## src/rtl/free_index_allocator.sv

```systemverilog
// free_index_allocator: hands out free entry indices from a WIDTH-bit free
// bitmap through a one-deep valid/ready offer slot, and takes single-index
// releases and a global flush.
// Optional feature macro: FREE_INDEX_ALLOCATOR_RELEASE_CHECK_EN adds a sticky
// release_error flag plus a simulation assertion on illegal releases.

`timescale 1ns/1ps

// priority_finder: index of the first set request bit (lowest when
// FIRST_PRIORITY=1, highest otherwise).
module priority_finder #(
  parameter int unsigned WIDTH          = 32,
  parameter bit          FIRST_PRIORITY = 1'b1,
  parameter int unsigned INDEX_W        = $clog2(WIDTH)
) (
  input  logic [WIDTH-1:0]   req,
  output logic [INDEX_W-1:0] index,
  output logic               index_valid
);

  // Scan so that the winning position is the last one written.
  always_comb begin
    index       = '0;
    index_valid = |req;
    if (FIRST_PRIORITY) begin
      for (int i = int'(WIDTH) - 1; i >= 0; i--) begin
        if (req[i]) index = INDEX_W'(i);
      end
    end else begin
      for (int i = 0; i < int'(WIDTH); i++) begin
        if (req[i]) index = INDEX_W'(i);
      end
    end
  end

endmodule

module free_index_allocator #(
  parameter int unsigned WIDTH   = 32,
  parameter int unsigned INDEX_W = $clog2(WIDTH)
) (
  input  logic               clk,
  input  logic               rst,
  output logic               alloc_valid,
  output logic [INDEX_W-1:0] alloc_index,
  input  logic               alloc_ready,
  input  logic               release_valid,
  input  logic [INDEX_W-1:0] release_index,
  input  logic               flush,
  output logic [INDEX_W:0]   free_count,
  output logic               release_error
);

  localparam int unsigned COUNT_W = INDEX_W + 1;

  logic [WIDTH-1:0]   free_bitmap;
  logic [INDEX_W-1:0] found_index;
  logic               found_valid;
  logic               slot_open;
  logic               reserve;
  logic               rel_illegal;
  logic               rel_ok;
  logic [WIDTH-1:0]   release_mask;
  logic [WIDTH-1:0]   reserve_mask;

  // Lowest free entry of the current (pre-release) bitmap, used unregistered.
  priority_finder #(
    .WIDTH          (WIDTH),
    .FIRST_PRIORITY (1'b1),
    .INDEX_W        (INDEX_W)
  ) u_finder (
    .req         (free_bitmap),
    .index       (found_index),
    .index_valid (found_valid)
  );

  // Slot reload decision and release legality for this cycle.
  always_comb begin
    slot_open    = !alloc_valid || alloc_ready;
    reserve      = slot_open && found_valid;
    // A release is illegal if the entry is already free or is sitting in the
    // offer slot (its bitmap bit is clear but it was never handed out).
    rel_illegal  = release_valid &&
                   (free_bitmap[release_index] ||
                    (alloc_valid && (release_index == alloc_index)));
    rel_ok       = release_valid && !rel_illegal;
    release_mask = rel_ok  ? (WIDTH'(1) << release_index) : '0;
    reserve_mask = reserve ? (WIDTH'(1) << found_index)   : '0;
  end

  // Bitmap, offer slot and free counter; flush overrides everything else.
  always_ff @(posedge clk or negedge rst) begin
    if (!rst) begin
      free_bitmap <= '1;
      alloc_valid <= 1'b0;
      alloc_index <= '0;
      free_count  <= COUNT_W'(WIDTH);
    end else if (flush) begin
      free_bitmap <= '1;
      alloc_valid <= 1'b0;
      alloc_index <= '0;
      free_count  <= COUNT_W'(WIDTH);
    end else begin
      // Reserved and released positions never coincide: the found entry is
      // free, and releasing a free entry is illegal.
      free_bitmap <= (free_bitmap & ~reserve_mask) | release_mask;
      if (slot_open) begin
        alloc_valid <= found_valid;
        if (found_valid) alloc_index <= found_index;
      end
      free_count  <= free_count + COUNT_W'(rel_ok) - COUNT_W'(reserve);
    end
  end

`ifdef FREE_INDEX_ALLOCATOR_RELEASE_CHECK_EN
  // Sticky illegal-release flag, cleared by reset or flush.
  always_ff @(posedge clk or negedge rst) begin
    if (!rst) begin
      release_error <= 1'b0;
    end else if (flush) begin
      release_error <= 1'b0;
    end else if (rel_illegal) begin
      release_error <= 1'b1;
    end
  end

  // Releases dropped by a flush are not reported.
  illegal_release_a: assert property (
    @(posedge clk) disable iff (!rst) !(!flush && rel_illegal)
  );
`else
  assign release_error = 1'b0;
`endif

endmodule
```

## config.mk

```make
export PLATFORM = asap7
export DESIGN_NAME = free_index_allocator
export DESIGN_NICKNAME = d
export VERILOG_FILES = /design/src/rtl/free_index_allocator.sv
export SDC_FILE = /design/constraint.sdc
export NUM_CORES = 1
export LEC_CHECK = 0
export BUFFER_PORTS_ARGS = -buffer_cell BUFx2_ASAP7_75t_R
export CAP_MARGIN = 20
export CORE_ASPECT_RATIO = 0.8
export CORE_MARGIN = 0.5
export CORE_UTILIZATION = 50
export CORNER = TC
export DETAILED_ROUTE_END_ITERATION = 6
export PLACE_DENSITY = 0.72
export SYNTH_ARGS = -nofsm -noshare
export SYNTH_HDL_FRONTEND = slang
export SYNTH_HIERARCHICAL = 1
export SYNTH_MINIMUM_KEEP_SIZE = 0
export SYNTH_SLANG_ARGS = --single-unit
export TNS_END_PERCENT = 10
```

## constraint.sdc

```tcl
# times in ps, capacitances in fF
create_clock -name clk -period 1420 [get_ports clk]
set_clock_uncertainty 15 [all_clocks]
set_input_delay 284 -clock clk [delete_from_list [all_inputs] [get_ports clk]]
set_output_delay 284 -clock clk [all_outputs]
set_load 0.5 [all_outputs]
```

== Word level (Yosys, flattened, before mapping) ==
Cells that the tools add are included.
Word-level totals
  register bits: 44
  input port bits: 10
  word-level logic and storage cells: 68
Operators by class
  add/sub/neg operators: 2
  magnitude comparators: 1
  equal/unequal tests: 1
  shift-type cells: 2
  multiplexer cells: 43
  bitwise gates (word level): 3
  reduce and logical (&&, ||, !) cells: 12
Operators with widths (count)
  $mux W5: 35
  $mux W32: 3
  $shl A1 B5 Y32 const A: 2
  $and A32 B32 Y32: 1
  $not A32 Y32: 1
  $or A32 B32 Y32: 1
  $reduce_or A32 Y1: 1
  $add A6 B1 Y6: 1
  $lt A5 B6 Y1 const B: 1
  $mux W6: 1
  $sub A6 B1 Y6: 1
  $bmux W1 S5: 1
  $eq A5 B5 Y1: 1
  $logic_and A1 B1 Y1: 4
  $reduce_bool A2 Y1: 2
  $mux W1: 3
  $logic_not A1 Y1: 2
  $logic_or A1 B1 Y1: 2
  $reduce_and A2 Y1: 1

== Depth between registers and ports, before layout ==
Gate-level depths: netlist of run 1.
  word-level depth: 38
  gate-level depth with buffers: 17
  mapped depth without buffers: 16

== Cells and area by module ==
The synthesis of run 1 kept the hierarchy.
Modules (own cells, without submodules)
  free_index_allocator: instances 1, cells an instance 317, area an instance 42.953 sq um
  priority_finder: instances 1, cells an instance 76, area an instance 6.648 sq um

== Worst setup path before layout of run 1 ==
No wires, ideal clock.
  path type: input to register
  start: input release_index[0]
  end: register free_count[4]
  library setup time: 18.7 ps
  data arrival time: 660.4 ps
  path slack: 725.9 ps
  stages: 16
  path through: BUFx6f BUFx12f BUFx2 NAND2x1 OA211x2 NOR2x1 AOI22x1 AO31x2 XNOR2x2 OR2x2 FAx1 INVx1 OR4x1 AND2x2 XNOR2x2 AND2x2
On the way
  cells in the longest elaborated chain, start to end: 9
  elaborated cells between the ends (all ways): 11
Ends and longest elaborated chain
  start: declaration: line 48  | input logic [INDEX_W-1:0] release_index,
  $bmux W1 S5 / $eq A5 B5 Y1 (equally long branches): line 84, 85
  $mux W1 (implied by the code) / $logic_and A1 B1 Y1 (equally long branches): line 84, 85
  $logic_or A1 B1 Y1 *: line 84  | (free_bitmap[release_index] ||
  $logic_and A1 B1 Y1 *: line 83  | rel_illegal = release_valid &&
  $logic_not A1 Y1 *: line 86  | rel_ok = release_valid && !rel_illegal;
  $logic_and A1 B1 Y1 *: line 86
  $add A6 B1 Y6 *: line 111  | free_count <= free_count + COUNT_W'(rel_ok) - COUNT_W'(reserve);
  $sub A6 B1 Y6 *: line 111
  $mux W6 *: line 98  | end else if (flush) begin
  end signal: assignment: line 97  | free_count <= COUNT_W'(WIDTH);
  end signal: assignment: line 102  | free_count <= COUNT_W'(WIDTH);
  end signal: assignment: line 111
  end: declaration: line 50  | output logic [INDEX_W:0] free_count,
Every way passes the cells marked *; elsewhere a longest branch is shown, timed or not. The select of a mux whose other input is x is not followed.
A chain may end at the register's enable or synchronous reset.

== Final worst setup path of run 1 ==
Same ends and word-level chain as after synthesis.

==> out/qor.tcl, run 1 <==
set qor(crit-reg2reg-capture) {free_count[4]}
set qor(fmax_ghz) 1.36
set qor(finalMaxSlewViolations) 0
set qor(cp_top_family) {simple AND/OR/NAND/NOR gates}
set qor(crit_path_max_fanout) 36
set qor(clk_latency_ps) 60
set qor(regArea_um2) 16.7
set qor(grt_start_max_net_pins) 45
set qor(timing.final.crit_share) 0.516
set qor(design.die.area_um2) 120
set qor(timing.critical_path.slowest_stage_cell) {BUFx2}
set qor(holdCritPathClass) {register to register}
set qor(worst-path-stages) 14
set qor(vias) 4060
set qor(fin_area_um2) 54.0
set qor(power.density_nw_per_um2) 1580
set qor(critical-path-max-stage-delay_ps) 64
set qor(wl_mm) 1.15
set qor(rows) 32
set qor(syn_inst) 393
set qor(ctsHtreeMaxLevel) 2
set qor(timing.max_cap.violations) 0
set qor(fp.dieW_um) 12.1
set qor(detailedRoute.firstIterationViolations) 95
set qor(drtPass1Iterations) 4
set qor(yosys.area.top_type_share) 0.336
set qor(initial_core_util) 0.519
set qor(grt_pass1_wl_mm) 1.77
set qor(track_usage) 0.119
set qor(finalCoreUtilization) 0.564
set qor(run_status) {finished clean}
set qor(max-slew-margin-rel) 0.470
set qor(place.detailed.instances) 502
set qor(groute.layer.m3.usage) 0.207
set qor(ys_ff_latch) 44
set qor(ir_drop_mv) 0.983
set qor(m2Wirelength_um) 445
set qor(tns_ps) 0
set qor(cts_setup_buffers) 0
set qor(final_nets) 456
set qor(route.antenna.remaining_nets) 0
set qor(worst-slew-pin-transition_ps) 170
set qor(reg2reg_depth) 15
set qor(yosysWarningCount) 33
set qor(synth_seq_area_share) 0.336
set qor(cts.reportedPaths.clkPinSlew_ps) 27
set qor(first_global_vias) 3330
set qor(clock-root-buffer) {BUFx4}
set qor(drive_above_1_share) 0.211
set qor(r2r-start) {free_bitmap[7]}
set qor(timing.critical_path.to_type) {register}
set qor(timing_hold_violations_final) 0
set qor(crit_type) {primary input to register}
set qor(grt_busiest_layer) {M2}
set qor(multi_input_comb_area_um2) 27.7
set qor(tritoncts) {done}
set qor(crit_path_start_kind) {primary input}
set qor(number_of_cells_traversed_by_the_worst_hold_path) 1
set qor(netlist_top_cells_area) {DFFASRHQNx1 (34%), AO221x1 (10%), NAND2x1 (6.7%), INVx1 (6.3%), OA211x2 (4.2%)}
set qor(pin_count) 23
set qor(placedInstanceArea_um2) 53.1
set qor(via_per_inst) 7.96
set qor(grt_setup_unrepaired) {false}
set qor(ctsHoldBuffers) 0
set qor(synthesis.area_um2) 49.6
set qor(wl_m3_um) 510
set qor(layout-area-overhead-vs-synth_pct) 8.82
set qor(fp.coreArea_um2) 95.6
set qor(worst_hold_startpoint) {alloc_index[2]}
set qor(place.gp.congestion) 0.584
set qor(grt_total_ovfl) 0
set qor(drt-wirelength-per-cell_um) 2.25
set qor(postSynthAreaPerCell_um2) 0.126
set qor(cts_max_path_buffers) 2
set qor(setup_viol) 0
set qor(power_leakage_nw) 37.0
set qor(detailed_placement_hpwl_um) 843
set qor(filler_cell_count) 520
set qor(clkSinkCount) 44
set qor(dr_wl_m4_um) 169
set qor(yosysUniqueCellTypes) 37
set qor(yosys.area.top_type) {DFFASRHQNx1}
set qor(fin_cells) 510
set qor(r2r_setup_slack_ps) 879
set qor(most_common_cell_after_layout_fill_and_taps_aside) {INVx1}
set qor(diodes) 0
set qor(cts_buffers) 5
set qor(timing.critical_path.buf_inv) 3
set qor(most-common-layout-cells) {INVx1 (71), DFFASRHQNx1 (44), TIEHIx1 (44)}
set qor(cp_data_required_time_ps) 1448
set qor(path_cells) {BUFx2 -> INVx1 -> AND3x1 -> OR4x1 -> AO221x1 -> AO31x2 -> XNOR2x2 -> OR2x2 -> FAx1 -> INVx1 -> OR4x1 -> AND2x2 -> XNOR2x2 -> AND2x2}
set qor(use_m2) 0.326
set qor(placement.io_buffers) 21
set qor(timing.hold.worst_endpoint) {alloc_index[2]}
set qor(fraction_of_m4_tracks_used_by_global_routing) 0.0330
set qor(detail_route.drc_violations) 0
set qor(cts_resized) 0
set qor(arrival_time_reported_for_the_critical_path_endpoint_ps) 762
set qor(finalCriticalPeriod_ps) 733
set qor(die_h_um) 9.91
per-stage QoR:
stage,setup slack (ps),power [mW],hold WS (ps)
detailed placement,639,0.0635,60.7
CTS,700,0.0850,60.5
floorplan,726,0.0582,53.1
global placement,647,0.0633,59.9
global route,682,0.0878,65.4
finish,687,0.0852,59.9
kinds of logic after synthesis:
family,share of synthesized area
AO/OA/AOI/OAI,0.252
AND/OR/NAND/NOR,0.280
XOR/XNOR,0.0226
flip-flops,0.336
adder cells (fa/ha/maj),0.00412
other,0.00176
buffers and inverters,0.103
state kept, by name, summed over array words and instances, names as in the netlist:
name         cells
free_bitmap     32
free_count       6
alloc_valid      1
alloc_index      5
layer usage:
metal	share of wire	vias to the layer above
M7	0	-
M6	0	0
M5	0.017	0
M4	0.15	34
M3	0.45	396
M2	0.39	2180
M1	-	1450
layout make-up:
| type | instances | share of cell area |
|---|---|---|
| multi-input cells | 253 | 0.514 |
| clock buffers | 7 | 0.0140 |
| tie cells | 45 | 0.0365 |
| clock inverters | 1 | 0.00162 |
| well taps | 64 | 0.0346 |
| inverters | 74 | 0.0608 |
| repair buffers | 22 | 0.0300 |
| flip-flops and latches | 44 | 0.309 |
worst max path at each step:
| stage | to | from |
|---|---|---|
| global route | free_count[4] | release_index[0] |
| finish | free_count[4] | release_index[0] |
| global placement | free_count[4] | release_index[0] |
| detailed placement | free_count[4] | release_index[0] |
| floorplan | free_count[4] | release_index[0] |
| CTS | free_count[4] | release_index[0] |
power breakdown:
part / total, mW / leakage, nW / internal, mW / switching [mW]
combinational: 0.0267 / 27.5 / 0.0124 / 0.0143
sequential: 0.0362 / 8.56 / 0.0333 / 0.00296
clock: 0.0222 / 1.01 / 0.00977 / 0.0125
synth_stat cells, drive strengths merged:
master,count
INV,74
DFFASRHQN,44
NAND2,38
AO221,34
NOR2,22
BUF,20
AND3,19
OA211,18
OR4,16
AO21,14
AND2,13
OR3,12
OR5,10
OR2,9
AOI21,8
AND4,7
OA21,7
XNOR2,7
AO22,3
AO31,3
AOI211,3
OAI21,2
AND5,1
AO222,1
AOI221,1
AOI22,1
FA,1
NAND3,1
NOR3,1
OA31,1
TIEHI,1
TIELO,1
Note: power is estimated with default switching activity, not from simulation.
==> run 2: changes to the inputs <==
--- a/config.mk
+++ b/config.mk
@@ -5,6 +5,7 @@
 export SDC_FILE = /design/constraint.sdc
 export NUM_CORES = 1
 export LEC_CHECK = 0
+export ABC_AREA = 1
 export BUFFER_PORTS_ARGS = -buffer_cell BUFx2_ASAP7_75t_R
 export CAP_MARGIN = 20
 export CORE_ASPECT_RATIO = 0.8
@@ -12,7 +13,7 @@
 export CORE_UTILIZATION = 50
 export CORNER = TC
 export DETAILED_ROUTE_END_ITERATION = 6
-export PLACE_DENSITY = 0.72
+export PLACE_DENSITY = 0.74
 export SYNTH_ARGS = -nofsm -noshare
 export SYNTH_HDL_FRONTEND = slang
 export SYNTH_HIERARCHICAL = 1
==> constraint.sdc (replaced) <==
# times in ps, capacitances in fF
create_clock -name clk -period 620 [get_ports clk]
set_clock_uncertainty 15 [all_clocks]
set_input_delay 124 -clock clk [delete_from_list [all_inputs] [get_ports clk]]
set_output_delay 124 -clock clk [all_outputs]
set_load 0.5 [all_outputs]
==> out/qor.tcl, run 2 <==
set qor(run_status) {finished clean}
set qor(ir_drop_mv) 1.59
set qor(drt-wirelength-per-cell_um) 2.16
set qor(largest_register_ffs) 32
set qor(ys_ff_latch) 44
set qor(initial_core_util) 0.518
set qor(reg2reg_depth) 17
set qor(finalWorstSetupSlack_ps) 93.9
set qor(route.antenna.remaining_nets) 0
set qor(grt_pass1_wl_mm) 2.13
set qor(synthesis.area_um2) 59.2
set qor(detail_route.drc_violations) 0
set qor(power_leakage_nw) 44.1
set qor(ys.flop_type) {DFFASRHQNx1}
set qor(drtPass1Iterations) 2
set qor(vias) 4638
set qor(diodes) 0
set qor(netlist_top_cells_count) {INVx1 (94), NOR2x1 (71), OAI21x1 (55)}
set qor(syn_inst) 508
set qor(clock-root-buffer) {BUFx4}
set qor(grt_start_max_net_pins) 28
set qor(cts_max_path_buffers) 2
set qor(postSynthAreaPerCell_um2) 0.116
set qor(timing.final.crit_share) 0.849
set qor(synth_compound_gate_area_share) 0.275
set qor(place.gp.congestion) 0.618
set qor(setup_viol) 0
set qor(grt_setup_unrepaired) {false}
set qor(timing.critical_path.to_type) {register}
set qor(layout-area-overhead-vs-synth_pct) 6.53
set qor(crit_path_max_fanout) 7
set qor(yosys.area.top_type) {DFFASRHQNx1}
set qor(finalMaxSlewViolations) 0
set qor(track_usage) 0.121
set qor(tns_ps) 0
set qor(dominant_combinational_cell_family_by_area_after_synthesis) {simple AND/OR/NAND/NOR gates}
set qor(yosysUniqueCellTypes) 37
set qor(multi_input_comb_area_um2) 34.8
set qor(cp_data_required_time_ps) 659
set qor(design.die.area_um2) 141
set qor(cts_buffers) 5
set qor(fmax_ghz) 1.90
set qor(regMostFlops) {free_bitmap}
set qor(post-synth-top-count-cell) {INVx1}
set qor(most_common_cell_after_layout_fill_and_taps_aside) {INVx1}
set qor(ctsHoldBuffers) 0
set qor(via_per_inst) 7.37
set qor(number_of_cells_traversed_by_the_worst_hold_path) 2
set qor(first_global_vias) 4082
set qor(placement.io_buffers) 21
set qor(grt_total_ovfl) 0
set qor(wl_mm) 1.36
set qor(cts.reportedPaths.clkPinSlew_ps) 29
set qor(pin_count) 23
set qor(cts_setup_buffers) 0
set qor(power.density_nw_per_um2) 3700
set qor(filler_cell_count) 598
set qor(timing.max_cap.violations) 0
set qor(tritoncts) {done}
set qor(pre_cts_slack_ps) 77.1
set qor(cts_resized) 0
set qor(synthAdderAreaFrac) 0.00345
set qor(share_of_async_settable_or_async_resettable_flops_after_synthesis) 1.00
set qor(holdCritPathClass) {register to register}
set qor(regArea_um2) 16.7
set qor(drive_above_1_share) 0.156
set qor(rows) 35
set qor(max-slew-margin-rel) 0.368
set qor(fp.coreArea_um2) 114
set qor(detailed_placement_hpwl_mm) 1.03
set qor(yosysWarningCount) 33
set qor(fp.dieW_um) 13.2
set qor(final_nets) 569
set qor(most-common-layout-cells) {INVx1 (94), NOR2x1 (71), OAI21x1 (55)}
set qor(crit_path_start_kind) {register}
set qor(ctsHtreeMaxLevel) 2
set qor(netlist_top_cells_area) {DFFASRHQNx1 (28%), OAI21x1 (11%), NOR2x1 (10%), AOI21x1 (7.7%), INVx1 (6.9%)}
set qor(worst-slew-pin-transition_ps) 202
set qor(arrival_time_reported_for_the_critical_path_endpoint_ps) 565
set qor(crit_type) {register to register}
set qor(post_synth_and_or_nand_nor_area_fraction) 0.282
set qor(die_h_um) 10.7
set qor(synth_xor_xnor_area_share) 0.0271
set qor(finalCriticalPeriod_ps) 526
set qor(detailedRoute.firstIterationViolations) 57
set qor(clkSinkCount) 44
set qor(largestRegisters) {free_bitmap x32, free_count x6, alloc_index x5}
set qor(clk_latency_ps) 60
set qor(synth_seq_area_share) 0.282
set qor(timing_hold_violations_final) 0
set qor(yosys.area.top_type_share) 0.282
## run 2: cell count changes in the layout (fill, tap and decap cells not counted), sizes merged, moves of 9 or more
cell | previous run | this run
OAI21 | 2 | 55
AO22 | 3 | 12
AO21 | 14 | 4
AOI21 | 8 | 39
NOR2 | 22 | 72
OA211 | 18 | 1
AO221 | 34 | 0
OR3 | 12 | 31
OA21 | 7 | 21
INV | 75 | 104
OR5 | 10 | 1
## run 2: final timing paths
check,start,to,slack [ps]
setup / recovery,free_bitmap[29],free_bitmap[9],94
hold / removal,alloc_index[2],alloc_index[2],64
setup reg to reg,free_bitmap[29],free_bitmap[9],94
hold reg to reg,alloc_index[2],alloc_index[2],64
max in group asynchronous,rst,free_bitmap[20],395
min in group asynchronous,rst,free_bitmap[31],71
## run 2: final cells by class
type	count	area share
tap	70	0.0324
tie	45	0.0312
clock buffer	6	0.0109
inverter	102	0.0743
clock inverter	2	0.00278
sequential	44	0.265
timing repair buffer	26	0.0322
multi-input combinational	334	0.552
## run 2: kinds of logic after synthesis
kind of cell	Yosys count
simple gates	183
compound gates	140
buf+inv	128
flops	44
xor+xnor	10
other cells	2
fa+ha+maj	1
## run 2: metrics by stage
step	util	instances	instance area (µm²)	power [mW]	hold WS [ps]
after global placement	0.544	621	62.2	0.182	64.7
final	0.551	629	63.0	0.233	64.1
after CTS	0.551	629	63.0	0.233	64.4
after detailed placement	0.544	621	62.2	0.183	64.8
after global routing	0.551	629	63.0	0.241	67.9
after floorplan	-	551	61.0	0.170	61.3
## run 2: routing by layer
layer  routed length [µm]  track usage
M7                      0            0
M6                      0            0
M5                     18       0.0151
M4                    206       0.0320
M3                    615        0.229
M2                    517        0.315
## run 2: worst max-delay path, stage by stage (launching register included)
cell,delay [ps]
DFFASRHQNx1,72
INVx1,32
NOR2x1,18
OA21x2,20
OA211x2,32
NOR2x1,11
OR3x1,17
AOI211x1,16
OR3x1,32
NAND2x1,12
AOI211x1,20
OAI21x1,17
AOI211x1,48
INVx1,51
AND4x1,44
INVx1,10
OA21x2,23
OR3x1,28
## run 2: where the power goes
part | total [mW] | switching, mW | internal (mW) | leakage (nW)
combinational | 0.0982 | 0.0573 | 0.0409 | 34.5
clock | 0.0519 | 0.0301 | 0.0217 | 1.04
sequential | 0.0831 | 0.00679 | 0.0763 | 8.53
total | 0.233 | 0.0942 | 0.139 | 44.1
==> run 3: changes to the inputs <==
--- a/config.mk
+++ b/config.mk
@@ -13,7 +13,7 @@
 export CORE_UTILIZATION = 50
 export CORNER = TC
 export DETAILED_ROUTE_END_ITERATION = 6
-export PLACE_DENSITY = 0.74
+export PLACE_DENSITY = 0.71
 export SYNTH_ARGS = -nofsm -noshare
 export SYNTH_HDL_FRONTEND = slang
 export SYNTH_HIERARCHICAL = 1
==> constraint.sdc (replaced) <==
# times in ps, capacitances in fF
create_clock -name clk -period 550 [get_ports clk]
set_clock_uncertainty 15 [all_clocks]
set_input_delay 110 -clock clk [delete_from_list [all_inputs] [get_ports clk]]
set_output_delay 110 -clock clk [all_outputs]
set_load 0.5 [all_outputs]
==> out/qor.tcl, run 3 (synthesized netlist as in run 2, its figures left out) <==
set qor(timing.critical_path.to_type) {register}
set qor(r2r-start) {free_bitmap[29]}
set qor(die_h_um) 10.7
set qor(drtPass1Iterations) 3
set qor(power.density_nw_per_um2) 4150
set qor(drive_above_1_share) 0.166
set qor(cp_data_required_time_ps) 589
set qor(timing.max_cap.violations) 0
set qor(cts.reportedPaths.clkPinSlew_ps) 29
set qor(most-common-layout-cells) {INVx1 (94), NOR2x1 (71), OAI21x1 (55)}
set qor(crit_type) {register to register}
set qor(place.gp.congestion) 0.596
set qor(wl_mm) 1.39
set qor(wl_m3_um) 622
set qor(grt_pass1_wl_mm) 2.17
set qor(placement.io_buffers) 21
set qor(drt-wirelength-per-cell_um) 2.18
set qor(timing.final.crit_share) 0.949
set qor(worst-slew-pin-transition_ps) 260
set qor(grt_total_ovfl) 0
set qor(grt_setup_unrepaired) {false}
set qor(detail_route.drc_violations) 0
set qor(detailedRoute.firstIterationViolations) 73
set qor(crit_path_start_kind) {register}
set qor(detailed_placement_hpwl_mm) 1.08
set qor(tritoncts) {done}
set qor(clkSinkCount) 44
set qor(fin_cells) 636
set qor(diodes) 0
set qor(clock-root-buffer) {BUFx4}
set qor(m2Wirelength_um) 526
set qor(route.antenna.remaining_nets) 0
set qor(finalWorstSetupSlack_ps) 27.8
set qor(ctsHtreeMaxLevel) 2
set qor(pin_count) 23
set qor(track_usage) 0.124
set qor(holdCritPathClass) {primary input to register}
set qor(timing.critical_path.from) {free_bitmap[29]}
set qor(critical-path-max-stage-delay_ps) 77
set qor(largest_register_ffs) 32
set qor(rows) 35
set qor(fmax_ghz) 1.92
set qor(crit_path_max_fanout) 6
set qor(fp.coreArea_um2) 114
set qor(setup_viol) 0
set qor(tns_ps) 0
set qor(layout-area-overhead-vs-synth_pct) 7.64
set qor(arrival_time_reported_for_the_critical_path_endpoint_ps) 561
set qor(most_common_cell_after_layout_fill_and_taps_aside) {INVx1}
set qor(initial_core_util) 0.518
set qor(regMostFlops) {free_bitmap}
set qor(clk_latency_ps) 59
set qor(run_status) {finished clean}
set qor(first_global_vias) 4135
set qor(finalHoldWorstSlack_ps) 58.5
set qor(place.detailed.instances) 625
set qor(design.die.area_um2) 141
set qor(grt_start_max_net_pins) 45
set qor(path_cells) {INVx1 -> NOR2x1 -> OA21x2 -> OA211x2 -> NOR2x1 -> OR3x1 -> AOI211x1 -> OR3x1 -> NAND2x1 -> AOI211x1 -> OAI21x1 -> AOI211x1 -> INVx1 -> AND4x1 -> INVx1 -> OA21x2 -> OR3x1}
set qor(cts_buffers) 5
set qor(dr_wl_m4_um) 218
set qor(vias) 4668
set qor(via_per_inst) 7.34
set qor(timing.critical_path.slowest_stage_cell) {DFFASRHQNx1}
set qor(fp.dieW_um) 13.2
set qor(finalCriticalPeriod_ps) 522
set qor(ir_drop_mv) 1.85
set qor(cts_max_path_buffers) 2
set qor(pre_cts_slack_ps) 26.5
set qor(largestRegisters) {free_bitmap x32, free_count x6, alloc_index x5}
set qor(worst_hold_startpoint) {alloc_ready}
set qor(timing_hold_violations_final) 0
set qor(finalMaxSlewViolations) 0
set qor(power_leakage_nw) 45.0
set qor(final_nets) 576
set qor(max-slew-margin-rel) 0.187
## run 3: changes by cell type in the layout (fill, tap and decap cells not counted)
cell    before  now
INVx5        1    0
BUFx3        4   10
BUFx2       21   22
BUFx6f       1    2
INVx4        0    1
INVx3        2    1
## run 3: worst paths after layout
kind,endpoint,slack [ps],depth (start not counted)
worst max-delay path,free_bitmap[5],28,17
worst min-delay path,alloc_valid,58,3
worst max register to register,free_bitmap[5],28,17
worst min register to register,alloc_index[0],64,2
max in group asynchronous,free_bitmap[30],326,1
min in group asynchronous,free_count[3],86,1
## run 3: critical path, delay by kind of cell (launching register included)
family / cells / cell delay [ps]
buf+inv: 3 / 88
flops: 1 / 77
compound gates: 7 / 170
simple gates: 7 / 164
## run 3: what timing repair did
item                                   in CTS  in global routing
hold buffers                                0                  0
endpoints found under the hold margin       0                  0
gates resized for setup                     0                  0
setup buffers                               0                  3
setup endpoints to repair                   0                  1
## run 3: per-stage QoR
step / util / cell area (µm²) / total power, mW
floorplan: - / 61.0 / 0.192
global placement: 0.547 / 62.5 / 0.206
detailed placement: 0.547 / 62.5 / 0.207
CTS: 0.554 / 63.4 / 0.263
global route: 0.557 / 63.7 / 0.274
finish: 0.557 / 63.7 / 0.264
## run 3: where the power goes
part           internal [mW]  total (mW)  switching, mW
combinational         0.0481       0.113         0.0645
sequential            0.0860      0.0936        0.00765
clock                 0.0253      0.0581         0.0329
## run 3: final cells by class
class	count	area [µm²]
tie cells	45	1.97
clock inverters	1	0.0875
repair buffers	33	2.70
multi-input cells	334	34.8
fillers	636	50.6
inverters	102	4.68
well taps	70	2.04
flip-flops and latches	44	16.7
clock buffers	7	0.758
## run 3: per-layer routing
| layer | global-route usage | share of wire |
|---|---|---|
| M7 | 0 | 0 |
| M6 | 0 | 0 |
| M5 | 0.0154 | 0.014 |
| M4 | 0.0417 | 0.16 |
| M3 | 0.232 | 0.45 |
| M2 | 0.316 | 0.38 |
